===== config.mk =====
export PLATFORM = asap7
export DESIGN_NAME = pom_new_task_arbiter_flat
export DESIGN_NICKNAME = d
export VERILOG_FILES = /design/src/rtl/pom_new_task_arbiter_if.sv /design/src/rtl/pom_new_task_arbiter.sv /design/src/flat_wrapper.sv
export SDC_FILE = /design/constraint.sdc
export NUM_CORES = 1
export LEC_CHECK = 0
export BUFFER_PORTS_ARGS = -buffer_cell BUFx4_ASAP7_75t_R
export CAP_MARGIN = 30
export CORE_AREA = 1 1 41.6 41.8
export CORNER = BC
export CTS_BUF_LIST = BUFx4_ASAP7_75t_R BUFx8_ASAP7_75t_R BUFx16f_ASAP7_75t_R
export DETAILED_ROUTE_END_ITERATION = 10
export DIE_AREA = 0 0 42.6 42.8
export GPL_ROUTABILITY_DRIVEN = 0
export PLACE_DENSITY = 0.4
export SYNTH_ARGS = -nofsm -noshare
export SYNTH_HDL_FRONTEND = slang
export SYNTH_SLANG_ARGS = --single-unit

===== constraint.sdc =====
# times in ps, capacitances in fF
create_clock -name clk -period 360 [get_ports clk]
set_clock_uncertainty 20 [all_clocks]
set_input_delay 36 -clock clk [delete_from_list [all_inputs] [get_ports clk]]
set_output_delay 36 -clock clk [all_outputs]
set_load 1 [all_outputs]

===== src/rtl/pom_new_task_arbiter_if.sv =====
// Stream bundle around the new-task arbiter: one request lane per accelerator in, one merged lane out.
// The master modport is the arbiter's view; slave is the accelerators-plus-gateway view.
interface pom_new_task_arbiter_if #(
   parameter int NUM_ACCS = 16
);
   logic [NUM_ACCS-1:0]    acc_tvalid;
   logic [NUM_ACCS-1:0]    acc_tready;
   logic [64*NUM_ACCS-1:0] acc_tdata;
   logic [NUM_ACCS-1:0]    acc_tlast;
   logic [5*NUM_ACCS-1:0]  acc_tdest;

   logic                   out_tvalid;
   logic                   out_tready;
   logic [63:0]            out_tdata;
   logic                   out_tlast;
   logic [4:0]             out_tid;
   logic [4:0]             out_tdest;

   modport master (
      input  acc_tvalid, acc_tdata, acc_tlast, acc_tdest, out_tready,
      output acc_tready, out_tvalid, out_tdata, out_tlast, out_tid, out_tdest
   );

   modport slave (
      output acc_tvalid, acc_tdata, acc_tlast, acc_tdest, out_tready,
      input  acc_tready, out_tvalid, out_tdata, out_tlast, out_tid, out_tdest
   );
endinterface


===== src/rtl/pom_new_task_arbiter.sv =====
// Round-robin packet arbiter merging accelerator new-task streams into the gateway input,
// holding each grant for a whole packet and tagging every beat with the source port in tid.
module pom_new_task_arbiter #(
   parameter  int NUM_ACCS = 16,
   localparam int PTR_W    = $clog2(NUM_ACCS)
) (
   input  logic                   clk,
   input  logic                   rst,
   pom_new_task_arbiter_if.master bus
);

   localparam int CW = PTR_W + 1;

   typedef enum logic {
      IDLE,
      XFER
   } state_t;

   state_t           state;
   logic [PTR_W-1:0] rr_ptr;
   logic [PTR_W-1:0] grant;

   logic             out_tvalid_q;
   logic [63:0]      out_tdata_q;
   logic             out_tlast_q;
   logic [4:0]       out_tid_q;
   logic [4:0]       out_tdest_q;

   logic             req_found;
   logic [PTR_W-1:0] req_idx;
   logic [CW-1:0]    cand;

   logic             can_load;
   logic             accept;
   logic [63:0]      sel_data;
   logic [4:0]       sel_dest;
   logic             sel_last;
   logic [NUM_ACCS-1:0] acc_tready_c;

   // Scan downward so the last hit, i.e. the lowest offset from rr_ptr, wins.
   always_comb begin
      // NOTE: every signal written here gets a default first; a missed path would infer a latch.
      req_found = 1'b0;
      req_idx   = '0;
      cand      = '0;
      for (int i = NUM_ACCS - 1; i >= 0; i--) begin
         cand = {1'b0, rr_ptr} + CW'(i);
         if (cand >= CW'(NUM_ACCS)) begin
            cand = cand - CW'(NUM_ACCS);
         end
         if (bus.acc_tvalid[cand[PTR_W-1:0]]) begin
            req_found = 1'b1;
            req_idx   = cand[PTR_W-1:0];
         end
      end
   end

   assign can_load = !out_tvalid_q || bus.out_tready;
   assign sel_data = bus.acc_tdata[int'(grant)*64 +: 64];
   assign sel_dest = bus.acc_tdest[int'(grant)*5 +: 5];
   assign sel_last = bus.acc_tlast[grant];
   assign accept   = (state == XFER) && bus.acc_tvalid[grant] && can_load;

   always_comb begin
      acc_tready_c = '0;
      if (state == XFER) begin
         acc_tready_c[grant] = can_load;
      end
   end

   // NOTE: state registers use <= so every reader sees the pre-edge value regardless of block order.
   always_ff @(posedge clk) begin
      if (rst) begin
         state        <= IDLE;
         rr_ptr       <= '0;
         grant        <= '0;
         out_tvalid_q <= 1'b0;
         out_tdata_q  <= '0;
         out_tlast_q  <= 1'b0;
         out_tid_q    <= '0;
         out_tdest_q  <= '0;
      end else begin
         case (state)
            IDLE: begin
               if (req_found) begin
                  grant <= req_idx;
                  state <= XFER;
               end
            end
            XFER: begin
               if (accept && sel_last) begin
                  rr_ptr <= (grant == PTR_W'(NUM_ACCS - 1)) ? '0 : grant + 1'b1;
                  state  <= IDLE;
               end
            end
            default: state <= IDLE;
         endcase

         // A load in the same cycle as a drain simply replaces the buffered beat.
         if (accept) begin
            out_tvalid_q <= 1'b1;
            out_tdata_q  <= sel_data;
            out_tlast_q  <= sel_last;
            out_tid_q    <= 5'(grant);
            out_tdest_q  <= sel_dest;
         end else if (bus.out_tready) begin
            out_tvalid_q <= 1'b0;
         end
      end
   end

   assign bus.acc_tready = acc_tready_c;
   assign bus.out_tvalid = out_tvalid_q;
   assign bus.out_tdata  = out_tdata_q;
   assign bus.out_tlast  = out_tlast_q;
   assign bus.out_tid    = out_tid_q;
   assign bus.out_tdest  = out_tdest_q;

   a_ready_onehot: assert property (@(posedge clk) $onehot0(acc_tready_c));

   a_out_hold: assert property (@(posedge clk) disable iff (rst)
      (out_tvalid_q && !bus.out_tready) |=>
         $stable({out_tvalid_q, out_tdata_q, out_tlast_q, out_tid_q, out_tdest_q}));

endmodule


===== src/flat_wrapper.sv =====
// flat-port wrapper written by rule: the top's interface ports become plain ports
module pom_new_task_arbiter_flat 
#(
   parameter  int NUM_ACCS = 16,
   localparam int PTR_W    = $clog2(NUM_ACCS)
)
  (clk, rst, bus_acc_tvalid, bus_acc_tdata, bus_acc_tlast, bus_acc_tdest, bus_out_tready, bus_acc_tready, bus_out_tvalid, bus_out_tdata, bus_out_tlast, bus_out_tid, bus_out_tdest);
  pom_new_task_arbiter_if #(.NUM_ACCS(NUM_ACCS)) bus_i ();
  input  logic clk;
  input  logic rst;
  input wire logic [$bits(bus_i.acc_tvalid)-1:0] bus_acc_tvalid;
  input wire logic [$bits(bus_i.acc_tdata)-1:0] bus_acc_tdata;
  input wire logic [$bits(bus_i.acc_tlast)-1:0] bus_acc_tlast;
  input wire logic [$bits(bus_i.acc_tdest)-1:0] bus_acc_tdest;
  input wire logic [$bits(bus_i.out_tready)-1:0] bus_out_tready;
  output wire logic [$bits(bus_i.acc_tready)-1:0] bus_acc_tready;
  output wire logic [$bits(bus_i.out_tvalid)-1:0] bus_out_tvalid;
  output wire logic [$bits(bus_i.out_tdata)-1:0] bus_out_tdata;
  output wire logic [$bits(bus_i.out_tlast)-1:0] bus_out_tlast;
  output wire logic [$bits(bus_i.out_tid)-1:0] bus_out_tid;
  output wire logic [$bits(bus_i.out_tdest)-1:0] bus_out_tdest;
  assign bus_i.acc_tvalid = bus_acc_tvalid;
  assign bus_i.acc_tdata = bus_acc_tdata;
  assign bus_i.acc_tlast = bus_acc_tlast;
  assign bus_i.acc_tdest = bus_acc_tdest;
  assign bus_i.out_tready = bus_out_tready;
  assign bus_acc_tready = bus_i.acc_tready;
  assign bus_out_tvalid = bus_i.out_tvalid;
  assign bus_out_tdata = bus_i.out_tdata;
  assign bus_out_tlast = bus_i.out_tlast;
  assign bus_out_tid = bus_i.out_tid;
  assign bus_out_tdest = bus_i.out_tdest;
  pom_new_task_arbiter #(.NUM_ACCS(NUM_ACCS)) u_core (.clk(clk), .rst(rst), .bus(bus_i));
endmodule

# After elaboration in Yosys (flattened, before gate mapping)
# Index checks and enable logic that the tools add are counted.
# totals
register_bits	84
input_bits	1139
output_inout_bits	92
wordCells	182
# classes
addsub	32
mul	1
order_cmp	34
eq_ne	1
shift	2
muxes	93
bitwise_logic	2
n_reduce_logical	9
# op_table
cell	count
variable part select 1024 x 11 -> 64 bit	1
2-to-1 mux 4 bit	33
< comparator 4 x 5 -> 1 bit, second input constant	17
variable part select 80 x 32 -> 5 bit	1
>= comparator 5 bit, second input constant	15
binary-select mux 1 bit (select 4 bit)	18
subtractor 4 x 1 -> 4 bit, second input constant	16
adder 4 x 4 -> 5 bit, second input constant	8
2-to-1 mux 1 bit	39
adder 4 x 3 -> 5 bit, second input constant	4
AND 16 bit	1
2-to-1 mux 16 bit	1
adder 4 x 2 -> 5 bit, second input constant	2
multiplier 4 x 3 -> 7 bit, second input constant	1
adder 4 x 1 -> 5 bit, second input constant	1
>= comparator 4 x 5 -> 1 bit, second input constant	1
adder 4 x 1 -> 4 bit, second input constant	1
demux 1 bit (select 4 bit)	1
== test 4 bit, second input constant	1
>= comparator 4 x 1 -> 1 bit, second input constant	1
logical AND 1 bit	4
AND reduction 2 bit	2
case mux 1 bit (2 select lines)	1
nonzero test 2 bit	1
3 further kinds	3

# Logic depth before layout (Yosys ltp)
# Gate-level depths: netlist (run 1).
# depth
ltp_word	23
mapped_depth	13
ltp_nobuf	10

# Least setup slack after synthesis (run 1)
# No wires, ideal clock.
# synth_path
kind	flip-flop to flip-flop
from	register u_core.rr_ptr[2]
to	register u_core.grant[2]
setup_time_ps	10.1
t_arrival_ps	284.5
required_time_ps	329.9
slack_ps	45.4
stages_incl_launch_ff	13
n_path_buf	2
synth_period_minus_slack_ps	314.6
path_cell_list	DFFHQNx1 BUFx2 BUFx3 AND3x1 XNOR2x2 INVx1 OA211x2 OA211x2 AND5x1 AND3x2 NOR2x2 OA21x2 OA211x2
# synth_via
elab_chain_len	22
elab_cells_between_ends	128
cone_classes	add/sub: 31; order compare: 16; mux: 80; reduce/logical: 1
# synth_rtl
element	line	source
start, declared	pom_new_task_arbiter.sv:20	logic [PTR_W-1:0] rr_ptr;
start signal, assigned	pom_new_task_arbiter.sv:92	rr_ptr <= (grant == PTR_W'(NUM_ACCS - 1)) ? '0 : grant + 1'b1;
adder 4 x 4 -> 5 bit	pom_new_task_arbiter.sv:47	cand = {1'b0, rr_ptr} + CW'(i);
subtractor 4 x 1 -> 4 bit / >= comparator 5 bit (equally long branches)	pom_new_task_arbiter.sv:49, pom_new_task_arbiter.sv:48	
2-to-1 mux 4 bit	pom_new_task_arbiter.sv:48	if (cand >= CW'(NUM_ACCS)) begin
binary-select mux 1 bit (select 4 bit)	pom_new_task_arbiter.sv:51	if (bus.acc_tvalid[cand[PTR_W-1:0]]) begin
2-to-1 mux 1 bit (implied by the code)	pom_new_task_arbiter.sv:51	
2-to-1 mux 1 bit (16 in a row)	pom_new_task_arbiter.sv:51	
AND reduction 2 bit (no source line)	--	
end signal, assigned	pom_new_task_arbiter.sv:86	grant <= req_idx;
end, declared	pom_new_task_arbiter.sv:21	logic [PTR_W-1:0] grant;
# Parallel ways exist; a longest one is shown, timed or not. The select of a mux whose other input is x is not followed.
# A chain may end at the register's enable or synchronous reset.

# Worst setup path after layout (run 1)
# layout_path
from	register u_core.grant[0]
to	register u_core.out_tdata_q[31] (netlist: u_core.bus.out_tdata[31])
# layout_via
elab_chain_len	4
elab_cells_between_ends	5
cone_classes	shift: 1; mux: 2; reduce/logical: 2
# layout_rtl
element	line	source
branches (longest 4 deep; another with variable part select 1024 x 11 -> 64 bit)	--	
end signal, assigned	pom_new_task_arbiter.sv:102	out_tdata_q <= sel_data;
end, declared	pom_new_task_arbiter.sv:24	logic [63:0] out_tdata_q;
# Several ways; the timed one is not identified. The select of a mux whose other input is x is not followed.

==> summary.md, run 1 <==
| Metric | Value |
|---|---|
| Status | `finished with violations` |
| Violated checks | `setup timing` |
| Area of the mapped netlist | `287.3 µm²` |
| Worst-path clk slew | `19 ps` |
| Worst IR drop on VDD | `4.750 mV` |
| Row cnt | `150` |
| Pre-CTS setup slack | `13.78 ps` |
| Post-Route WL | `18420 µm` |
| Reg2reg setup slack | `-5 ps` |
| FFs w/ async S/R, synth | `0%` |
| GRT Overall Usage | `11.44%` |
| Hold Slack | `4.823 ps` |
| Fin area | `419.7 µm²` |
| Die width | `42.60 µm` |
| Req. time, crit path | `379 ps` |
| Post-synth top area share | `24.48%` |
| CTS Buffer Depth | `2` |
| Detailed Place HPWL | `15300 µm` |
| Post-synthesis compound-gate area fraction | `32.53%` |
| Setup TNS | `-37.51 ps` |
| Routed vias/inst | `7.426` |
| DRC Markers | `0` |
| Post-synthesis xor/xnor area fraction | `1.005%` |
| CTS buffer count | `9` |
| Crit path time final | `365.4 ps` |
| Final worst slack | `-5.402 ps` |
| Setup CP Type | `reg2reg` |
| Ys flop type | `DFFHQNx1` |
| Synthesized instance count | `3167` |
| Remaining global-route overflow | `0` |
| Die area | `1823 µm²` |
| Tot Pwr | `6.859 mW` |
| Peak Freq | `2.737 GHz` |
| Crit Reg-Reg Startpoint | `u_core.grant[0]` |
| Layout area overhead | `46.09%` |
| FF-to-FF End | `u_core.bus.out_tdata[31]` |
| Initial Utilization | `17.49%` |
| Largest net degree at the start of global routing | `125` |
| Worst hold path class | `in2reg` |
| DR iter-0 viols | `793` |
| Crit end category | `register` |
| CTS root buffer | `BUFx8` |
| Syn nets | `4306` |
| Fillers | `8296` |
| Clock Latency Late Sink | `49 ps` |
| Area of the core | `1642 µm²` |
| Post-CTS Hold Buffers | `0` |
| Largest family of logic cells by synthesized area | `simple AND/OR/NAND/NOR gates` |
| Area of the multi-input gates | `212.6 µm²` |
| NumNets Final | `5379` |
| Post-synthesis cell type count | `44` |
| Slew Limit Fails | `0` |
| Worst setup path end | `u_core.bus.out_tdata[31]` |
| Post-synthesis simple-gate area fraction | `40.46%` |
| Number of global-route vias before repair | `30210` |
| Remaining antenna violation count | `0` |
| Sequential cell area | `24.60 µm²` |
| Slew margin rel. | `21.42%` |
| Adder-cell share of the synthesized area | `0%` |
| TritonCTS clock tree | `done` |
| CTS sink count | `84` |
| Avg Synthesized Cell Area | `0.09072 µm²` |
| Leakage | `298.4 nW` |
| CP Max Fanout | `89` |
| First-pass GRT wire length | `23700 µm` |
| Cell Area, Placed | `413.0 µm²` |
| Synth area leader | `OA211x2` |
| Finished Layout Cells | `4621` |
| Area contributors post-synth | `OA211x2 (24%), NAND2x1 (20%), OR3x1 (12%)` |
| Slew @ Worst Pin | `251.5 ps` |
| PD cells | `16340 nW/µm²` |
| #FFs+latches synth | `84` |
| Max cap viols | `0` |
| H-tree depth | `3` |
| RSZ-0062 raised after global routing | `false` |
| # IOs | `1231` |
| Util after Layout | `25.56%` |
| Worst path arrival time | `384 ps` |
| Seq/Total Area, Yosys | `8.525%` |
| Port Buf Inserts | `1229` |
| Routed length per instance | `3.985 µm` |
| Crit path launch | `u_core.grant[0]` |
| Die height | `42.80 µm` |
| Final hold vios | `0` |
| Share of layout cells above drive strength 1 | `48.69%` |
| Router iterations before antenna repair | `5` |
| # setup viols final | `10` |
| Dpl cells | `4585` |
| Kind of start point of the critical path | `register` |
| Final period util | `101.5%` |
| R2R cell count | `7` |
| Synth Warn # | `1` |
| Ant. Diodes | `0` |
| Total vias in the final route | `34320` |
## cell families after synthesis
logic type      count (synthesis)
compound gates                798
xor+xnor                       18
buf+inv                       948
flops                          84
other cells                     1
simple gates                 1318
## what timing repair did
item                       4_1_cts  5_1_grt
resized for setup                0       25
setup buffers                    0       14
setup endpoints to repair        0       67
## state kept, by name, indices dropped and copies added, names as in the netlist
signal	count
u_core.state	1
u_core.bus.out_tdata	64
u_core.bus.out_tvalid	1
u_core.grant	4
u_core.bus.out_tlast	1
u_core.bus.out_tid	4
u_core.rr_ptr	4
u_core.bus.out_tdest	5
## worst max-delay path, stage by stage (launching register included)
cell      delay [ps]
DFFHQNx3          63
BUFx12f           22
BUFx10            19
OA211x2           79
OR3x1             25
AND3x1            15
OR3x1             23
AOI21x1            9
## routing by layer
layer	wire (µm)	global-route usage [%]	up-vias
M1	-	-	12750
M2	6636	23.16	18260
M3	7382	19.58	2492
M4	2570	7.343	808
M5	1824	6.946	4
M6	0	0	0
M7	0	0	-
## power breakdown
group / switching [mW] / total (mW) / internal (mW)
Sequential: 0.0506 / 0.595 / 0.544
Combinational: 2.89 / 5.86 / 2.97
Clock: 0.173 / 0.402 / 0.229
## placed cells by master, fill, tap and decap left out, drive strengths merged, types with 6 or more instances in the layout
master	count
OAI21	20
AOI211	6
AO21	48
AO211	6
OR3	397
BUF	1358
AO221	8
DFFHQN	84
OR2	10
AND2	33
OA211	603
AOI21	74
NOR2	28
AND4	7
INV	667
AND3	160
OR4	10
NAND2	665
XNOR2	15
OA21	19
## cell usage after synthesis, drive strengths merged, types with 2 or more instances
| cell | number |
|---|---|
| NAND2 | 665 |
| AND3 | 160 |
| OAI21 | 20 |
| OA211 | 603 |
| AND5 | 2 |
| AO31 | 3 |
| AO221 | 8 |
| OAI22 | 2 |
| DFFHQN | 84 |
| INV | 666 |
| OR3 | 397 |
| OR2 | 10 |
| AOI21 | 74 |
| AOI22 | 3 |
| OR4 | 10 |
| AO22 | 2 |
| OA21 | 19 |
| AND4 | 7 |
| XOR2 | 3 |
| AO211 | 6 |
| XNOR2 | 15 |
| NAND3 | 5 |
| BUF | 282 |
| AOI211 | 6 |
| AND2 | 33 |
| AO21 | 48 |
| NOR2 | 28 |
## worst min path at each step
stage / slack, ps / from / depth (start not counted) / endpoint
4_1_cts: 0.3 / rst / 3 / u_core.bus.out_tdata[16]
3_5_place_dp: 28 / u_core.bus.out_tdata[34] / 3 / u_core.bus.out_tdata[34]
2_1_floorplan: 29 / u_core.bus.out_tdata[0] / 3 / u_core.bus.out_tdata[0]
3_3_place_gp: 28 / u_core.bus.out_tdata[48] / 3 / u_core.bus.out_tdata[48]
6_report: 5 / rst / 3 / u_core.bus.out_tdest[3]
5_1_grt: 4 / rst / 3 / u_core.bus.out_tdest[3]
## area by class of cell
cell class,instances,share of cell area (%)
inverter,666,6.961
tie,1,0.01042
multi-input combinational,2134,50.66
timing repair buffer,1344,33.08
tap,376,2.612
sequential,84,5.860
clock buffer,14,0.7225
clock inverter,2,0.1007
No activity file was read; power rests on OpenSTA's default activity.
==> run 2, diff against run 1 <==
- CELL_PAD_IN_SITES_DETAIL_PLACEMENT: default -> 0
- CELL_PAD_IN_SITES_GLOBAL_PLACEMENT: default -> 1
- CORE_AREA: 1 1 41.6 41.8 -> 1 1 40.8 41
- DIE_AREA: 0 0 42.6 42.8 -> 0 0 41.8 42
- PLACE_DENSITY: 0.4 -> 0.53
==> run 2 against run 1 <==
The flow still finishes with violations (setup timing). Clock power down 23%. Largest power group unchanged. Via count increased by 1.3%. Critical endpoint is now u_core.bus.out_tdata[13]. Critical path type unchanged. Design area fell by 0.24%. Count of clock-buffer cells in the layout decreased by 3. Global-route usage up 0.55 points. Worst setup slack lost 51 ps. Cell count barely moved. Critical path depth increased by 1. Sequential power is 0.8% lower.
==> summary.md, run 2 (synthesis results as in run 1) <==
| Metric | Value |
|---|---|
| Status | `finished with violations` |
| Violated checks | `setup timing` |
| Req. time, crit path | `377 ps (-2 ps)` |
| Hold Crit Endpoint | `u_core.bus.out_tdata[46]` |
| Routed length per instance | `3.992 µm (+0.17%)` |
| Router iterations before antenna repair | `4 (-1)` |
| Kind of start point of the critical path | `register` |
| Worst path arrival time | `433 ps (+49 ps)` |
| Remaining antenna violation count | `0 (unchanged)` |
| Worst-path clk slew | `17 ps (-3 ps)` |
| Top Family by Delay on Critical Path | `compound AO/OA/AOI/OAI gates` |
| Final worst slack | `-56.04 ps (-50.64 ps)` |
| Setup CP Type | `reg2reg` |
| Die width | `41.80 µm (-1.9%)` |
| Area of the core | `1577 µm² (-4.0%)` |
| Post-Route WL | `18440 µm (+0.12%)` |
| # IOs | `1231 (unchanged)` |
| Row cnt | `147 (-2.0%)` |
| DR iter-0 viols | `830 (+4.7%)` |
| Commonest non-fill, non-tap cell in the layout | `BUFx4` |
| CTS root buffer | `BUFx8` |
| R2R cell count | `8 (+1)` |
| NumNets Final | `5385 (+0.11%)` |
| Routed vias/inst | `7.527 (+1.4%)` |
| Fillers | `8074 (-2.7%)` |
| Share of layout cells above drive strength 1 | `48.76% (+0.072 points)` |
| TritonCTS clock tree | `done` |
| Most frequent cells in the layout | `BUFx4 (1230), NAND2x1 (664), INVx1 (662)` |
| Slowest cell on the critical path | `OA211x2` |
| Slew margin rel. | `0.4813% (-21 points)` |
| GRT Overall Usage | `11.98% (+0.55 points)` |
| Finished Layout Cells | `4619 (-0.043%)` |
| RSZ-0062 raised after global routing | `false` |
| Initial Utilization | `18.21% (+0.72 points)` |
| CTS sink count | `84 (unchanged)` |
| Crit Reg-Reg Startpoint | `u_core.grant[1]` |
| Final period util | `115.6% (+14 points)` |
| Worst path most repeated cell | `OR3x1` |
| DRC Markers | `0 (unchanged)` |
| Clock Latency Late Sink | `51 ps (+2 ps)` |
| Hold_sp | `rst` |
| Slew Limit Fails | `0 (unchanged)` |
| Layout area overhead | `45.74%` |
| Slew @ Worst Pin | `318.5 ps (+67.00 ps)` |
| Die area | `1756 µm² (-3.7%)` |
| CP bufs+invs | `3 (+1)` |
| Largest net degree at the start of global routing | `119 (-4.8%)` |
| CP max stage delay | `72 ps (-7 ps)` |
| Port Buf Inserts | `1229 (unchanged)` |
| Setup TNS | `-404.9 ps (-367.4 ps)` |
| Final hold vios | `0 (unchanged)` |
| Detailed Place HPWL | `15460 µm (+1.0%)` |
| Crit path time final | `416.0 ps (+50.64 ps)` |
| Die height | `42 µm (-1.9%)` |
| Number of global-route vias before repair | `30300 (+0.29%)` |
| Pre-CTS setup slack | `12.89 ps (-0.8921 ps)` |
| Max cap viols | `0 (unchanged)` |
| Crit end category | `register` |
| Worst IR drop on VDD | `4.037 mV (-15%)` |
| WHS Path Cells | `5 (+2)` |
| Number of flip-flops in the largest register | `64 (unchanged)` |
| Peak Freq | `2.404 GHz (-12%)` |
| CP cell instances | `BUFx6f -> BUFx12f -> BUFx24 -> OA211x2 -> OR3x1 -> AND3x1 -> OR3x1 -> AOI21x1` |
| Ant. Diodes | `0 (unchanged)` |
| CTS buffer count | `9 (unchanged)` |
| H-tree depth | `3 (unchanged)` |
| Reg2reg setup slack | `-56 ps (-51 ps)` |
| Worst hold path class | `in2reg` |
| First-pass GRT wire length | `23880 µm (+0.76%)` |
| Leakage | `297.7 nW (-0.21%)` |
| CTS Buffer Depth | `2 (unchanged)` |
| Remaining global-route overflow | `0 (unchanged)` |
| # setup viols final | `14 (+4)` |
| CP Max Fanout | `118 (+33%)` |
| Tot Pwr | `6.862 mW (about the same)` |
| Total vias in the final route | `34770 (+1.3%)` |
| Dpl cells | `4585 (unchanged)` |
| FF-to-FF End | `u_core.bus.out_tdata[13]` |
| PD cells | `16390 nW/µm² (+0.28%)` |
-- run 2: changes by cell type in the layout (fill, tap and decap cells not counted), sizes merged --
cell | before | now
BUF | 1358 | 1361
INV | 667 | 671
CKINVDC | 1 | 0
-- run 2: worst max path at each step --
| stage | depth (start not counted) | to | startpoint | slack (ps) |
|---|---|---|---|---|
| CTS | 9 | u_core.bus.out_tdata[22] | u_core.grant[1] | 15 |
| floorplan | 12 | u_core.grant[2] | u_core.rr_ptr[2] | 45 |
| detailed placement | 10 | u_core.rr_ptr[0] | u_core.grant[1] | 13 |
| global route | 7 | u_core.bus.out_tdata[36] | u_core.grant[0] | 2 |
| global placement | 10 | u_core.rr_ptr[3] | u_core.grant[1] | 11 |
| finish | 8 | u_core.bus.out_tdata[13] | u_core.grant[1] | -56 |
-- run 2: timing repair --
action / in CTS / in global routing
setup endpoints to repair: 0 / 34
gates resized for setup: 0 / 5
setup buffers: 0 / 12
hold buffers: 5 / 0
hold endpoints to repair: 6 / 0
-- run 2: cell type report --
class	count	area [µm²]	share of cell area [%]
Clock buffer	11	1.852	0.4422
Tap cell	368	10.73	2.563
Multi-Input combinational cell	2134	212.6	50.78
Clock inverter	5	0.4374	0.1045
Timing Repair Buffer	1350	139.2	33.24
Sequential cell	84	24.60	5.874
Inverter	666	29.25	6.985
Tie cell	1	0.04374	0.01045
-- run 2: metal layers --
metal	wire length [µm]	GRT usage, %	vias to the layer above	share of wire [%]
M4	2332	7.208	862	13
M5	1766	6.308	8	9.6
M3	7613	21.28	2550	41
M2	6725	24.62	18590	36
M7	0	0	-	0
M1	-	-	12760	-
M6	1	0	0	0.0054
-- run 2: report_power, final --
group | switching, mW | total, mW | internal [mW]
Sequential | 0.0448 | 0.590 | 0.545
Combinational | 2.94 | 5.96 | 3.02
Clock | 0.168 | 0.309 | 0.141
Total | 3.15 | 6.86 | 3.71
-- run 2: tightest hold or removal path, delay by kind of cell --
kind | cells | cell delay [ps]
AOI/OAI and AO/OA | 1 | 6
buffers and inverters | 4 | 58
-- run 2: through the flow --
stage	hold slack [ps]	util [%]	instance area (µm²)
2_1_floorplan	29.01	-	287.3
3_3_place_gp	27.89	26.27	414.4
3_5_place_dp	27.84	26.27	414.4
4_1_cts	9.800	26.44	417.1
5_1_grt	13.97	26.54	418.7
6_report	18.46	26.54	418.7
==> run 3, diff against run 2 <==
- PLACE_DENSITY: 0.53 -> 0.56
==> run 3 against run 2 <==
The run still ends with setup timing unresolved. Cell count is 0.24% lower. Routed wire length decreased by 3.6%. Clock power barely moved. Sequential share of layout area about the same. Largest cell class unchanged. Fmax grew 13%.
==> summary.md, run 3 (synthesis results as in run 1) <==
| Metric | Value |
|---|---|
| Leakage | `296.0 nW (-0.59%)` |
| Row cnt | `147 (unchanged)` |
| M4 routed WL | `2335 µm (+0.13%)` |
| Ant. Diodes | `0 (unchanged)` |
| CTS Buffer Depth | `2 (unchanged)` |
| CP Max Fanout | `97 (-18%)` |
| Worst IR drop on VDD | `5.045 mV (+25%)` |
| Total vias in the final route | `34410 (-1.0%)` |
| Hold Slack | `14.40 ps (-4.056 ps)` |
| Area of the core | `1577 µm² (unchanged)` |
| CTS sink count | `84 (unchanged)` |
| Dpl cells | `4584 (-0.022%)` |
| # setup viols final | `9 (-5)` |
| Die height | `42 µm (unchanged)` |
| NumNets Final | `5374 (-0.20%)` |
| Slew Limit Fails | `0 (unchanged)` |
| Largest net degree at the start of global routing | `98 (-18%)` |
| Die area | `1756 µm² (unchanged)` |
| Share of layout cells above drive strength 1 | `48.63% (-0.13 points)` |
| M2 wire length | `6517 µm (-3.1%)` |
| CP max stage delay | `57 ps (-14 ps)` |
| PD cells | `16230 nW/µm² (-0.94%)` |
| CP bufs+invs | `3 (unchanged)` |
| Status | `finished with violations` |
| Peak Freq | `2.707 GHz (+13%)` |
| Layout area overhead | `45.26%` |
| DR iter-0 viols | `868 (+4.6%)` |
| Post-Route WL | `17780 µm (-3.6%)` |
| TritonCTS clock tree | `done` |
| Router iterations before antenna repair | `4 (unchanged)` |
| Number of global-route vias before repair | `30580 (+0.93%)` |
| Number of flip-flops in the largest register | `64 (unchanged)` |
| Slew margin rel. | `9.276% (+8.8 points)` |
| Port Buf Inserts | `1229 (unchanged)` |
| Commonest non-fill, non-tap cell in the layout | `BUFx4` |
| Setup CP Type | `reg2reg` |
| # IOs | `1231 (unchanged)` |
| Routed length per instance | `3.858 µm (-3.3%)` |
| Worst hold path class | `in2reg` |
| Routed vias/inst | `7.467 (-0.80%)` |
| GRT Overall Usage | `11.57% (-0.42 points)` |
| Slew @ Worst Pin | `290.3 ps (-28.14 ps)` |
| Final hold vios | `0 (unchanged)` |
| Worst path arrival time | `385 ps (-48 ps)` |
| Initial Utilization | `18.21% (unchanged)` |
| Most frequent cells in the layout | `BUFx4 (1231), NAND2x1 (664), INVx1 (662)` |
| Final period util | `102.6% (-13 points)` |
| Max cap viols | `0 (unchanged)` |
| H-tree depth | `3 (unchanged)` |
| CTS buffer count | `9 (unchanged)` |
| Crit path time final | `369.5 ps (-46.56 ps)` |
| Remaining global-route overflow | `0 (unchanged)` |
| Die width | `41.80 µm (unchanged)` |
| First-pass GRT wire length | `23230 µm (-2.7%)` |
| CTS root buffer | `BUFx8` |
| Req. time, crit path | `376 ps (about the same)` |
| Worst-path clk slew | `16 ps (about the same)` |
| CP cell instances | `BUFx6f -> BUFx3 -> BUFx6f -> OA211x2 -> OR3x1 -> AND3x1 -> OR3x1 -> AOI21x1` |
| M3 routed WL | `7041 µm (-7.5%)` |
| Crit end category | `register` |
| Finished Layout Cells | `4608 (-0.24%)` |
| Violated checks | `setup timing` |
| Tot Pwr | `6.775 mW (-1.3%)` |
| Final worst slack | `-9.479 ps (+46.56 ps)` |
| Clock Latency Late Sink | `49 ps (-2 ps)` |
| Slowest cell on the critical path | `OA211x2` |
| Top Family by Delay on Critical Path | `compound AO/OA/AOI/OAI gates` |
| Detailed Place HPWL | `14970 µm (-3.2%)` |
| Remaining antenna violation count | `0 (unchanged)` |
| Kind of start point of the critical path | `register` |
| DRC Markers | `0 (unchanged)` |
[run 3: changes by cell type in the layout (fill, tap and decap cells not counted), sizes merged]
cell,delta
BUF,-10
INV,-1
[run 3: path summary, 6_finish.rpt]
path	depth (start not counted)	slack [ps]	to	start
worst min-delay path	3	14	u_core.bus.out_tdata[14]	rst
worst max register to register	8	-9	u_core.bus.out_tdata[11]	u_core.grant[1]
worst min register to register	3	28	u_core.bus.out_tdata[23]	u_core.bus.out_tdata[23]
worst max-delay path	8	-9	u_core.bus.out_tdata[11]	u_core.grant[1]
[run 3: per-layer routing]
metal	vias to the layer above	track usage, %	share of wire [%]
M7	-	0	0
M4	840	6.860	13
M1	12740	-	-
M6	2	0	0.0056
M3	2633	19.68	40
M5	10	6.830	11
M2	18180	24.23	37
[run 3: timing repair]
| action | CTS | global route |
|---|---|---|
| hold buffers | 1 | 0 |
| setup endpoints to repair | 8 | 56 |
| resized for setup | 0 | 2 |
| setup buffers | 1 | 5 |
| pin swaps | 0 | 4 |
| endpoints found under the hold margin | 1 | 0 |
[run 3: layout make-up]
| type | count | area [µm²] |
|---|---|---|
| clock buffers | 12 | 2.100 |
| clock inverters | 4 | 0.2770 |
| fillers | 7920 | 1160 |
| inverters | 666 | 29.22 |
| multi-input cells | 2134 | 212.6 |
| flip-flops and latches | 84 | 24.60 |
| well taps | 368 | 10.73 |
| tie cells | 1 | 0.04374 |
| repair buffers | 1339 | 137.8 |
[run 3: where the power goes]
group | internal (mW) | switching [mW]
clock network | 0.156 | 0.156
logic | 2.97 | 2.90
registers | 0.545 | 0.0486
[run 3: tightest hold or removal path: stages]
cell	delay (ps)
BUFx2	11
BUFx4	31
AOI21x1	11
[run 3: through the flow]
stage	setup slack, ps	setup TNS [ps]	area (µm²)	utilization, %
after global placement	11.58	0	413.9	26.24
after CTS	-3.800	-27.32	416.4	26.40
after global routing	-0.9562	-2.040	417.4	26.46
after floorplan	45.39	0	287.3	-
after detailed placement	9.042	0	413.9	26.24
final	-9.479	-40.86	417.4	26.46
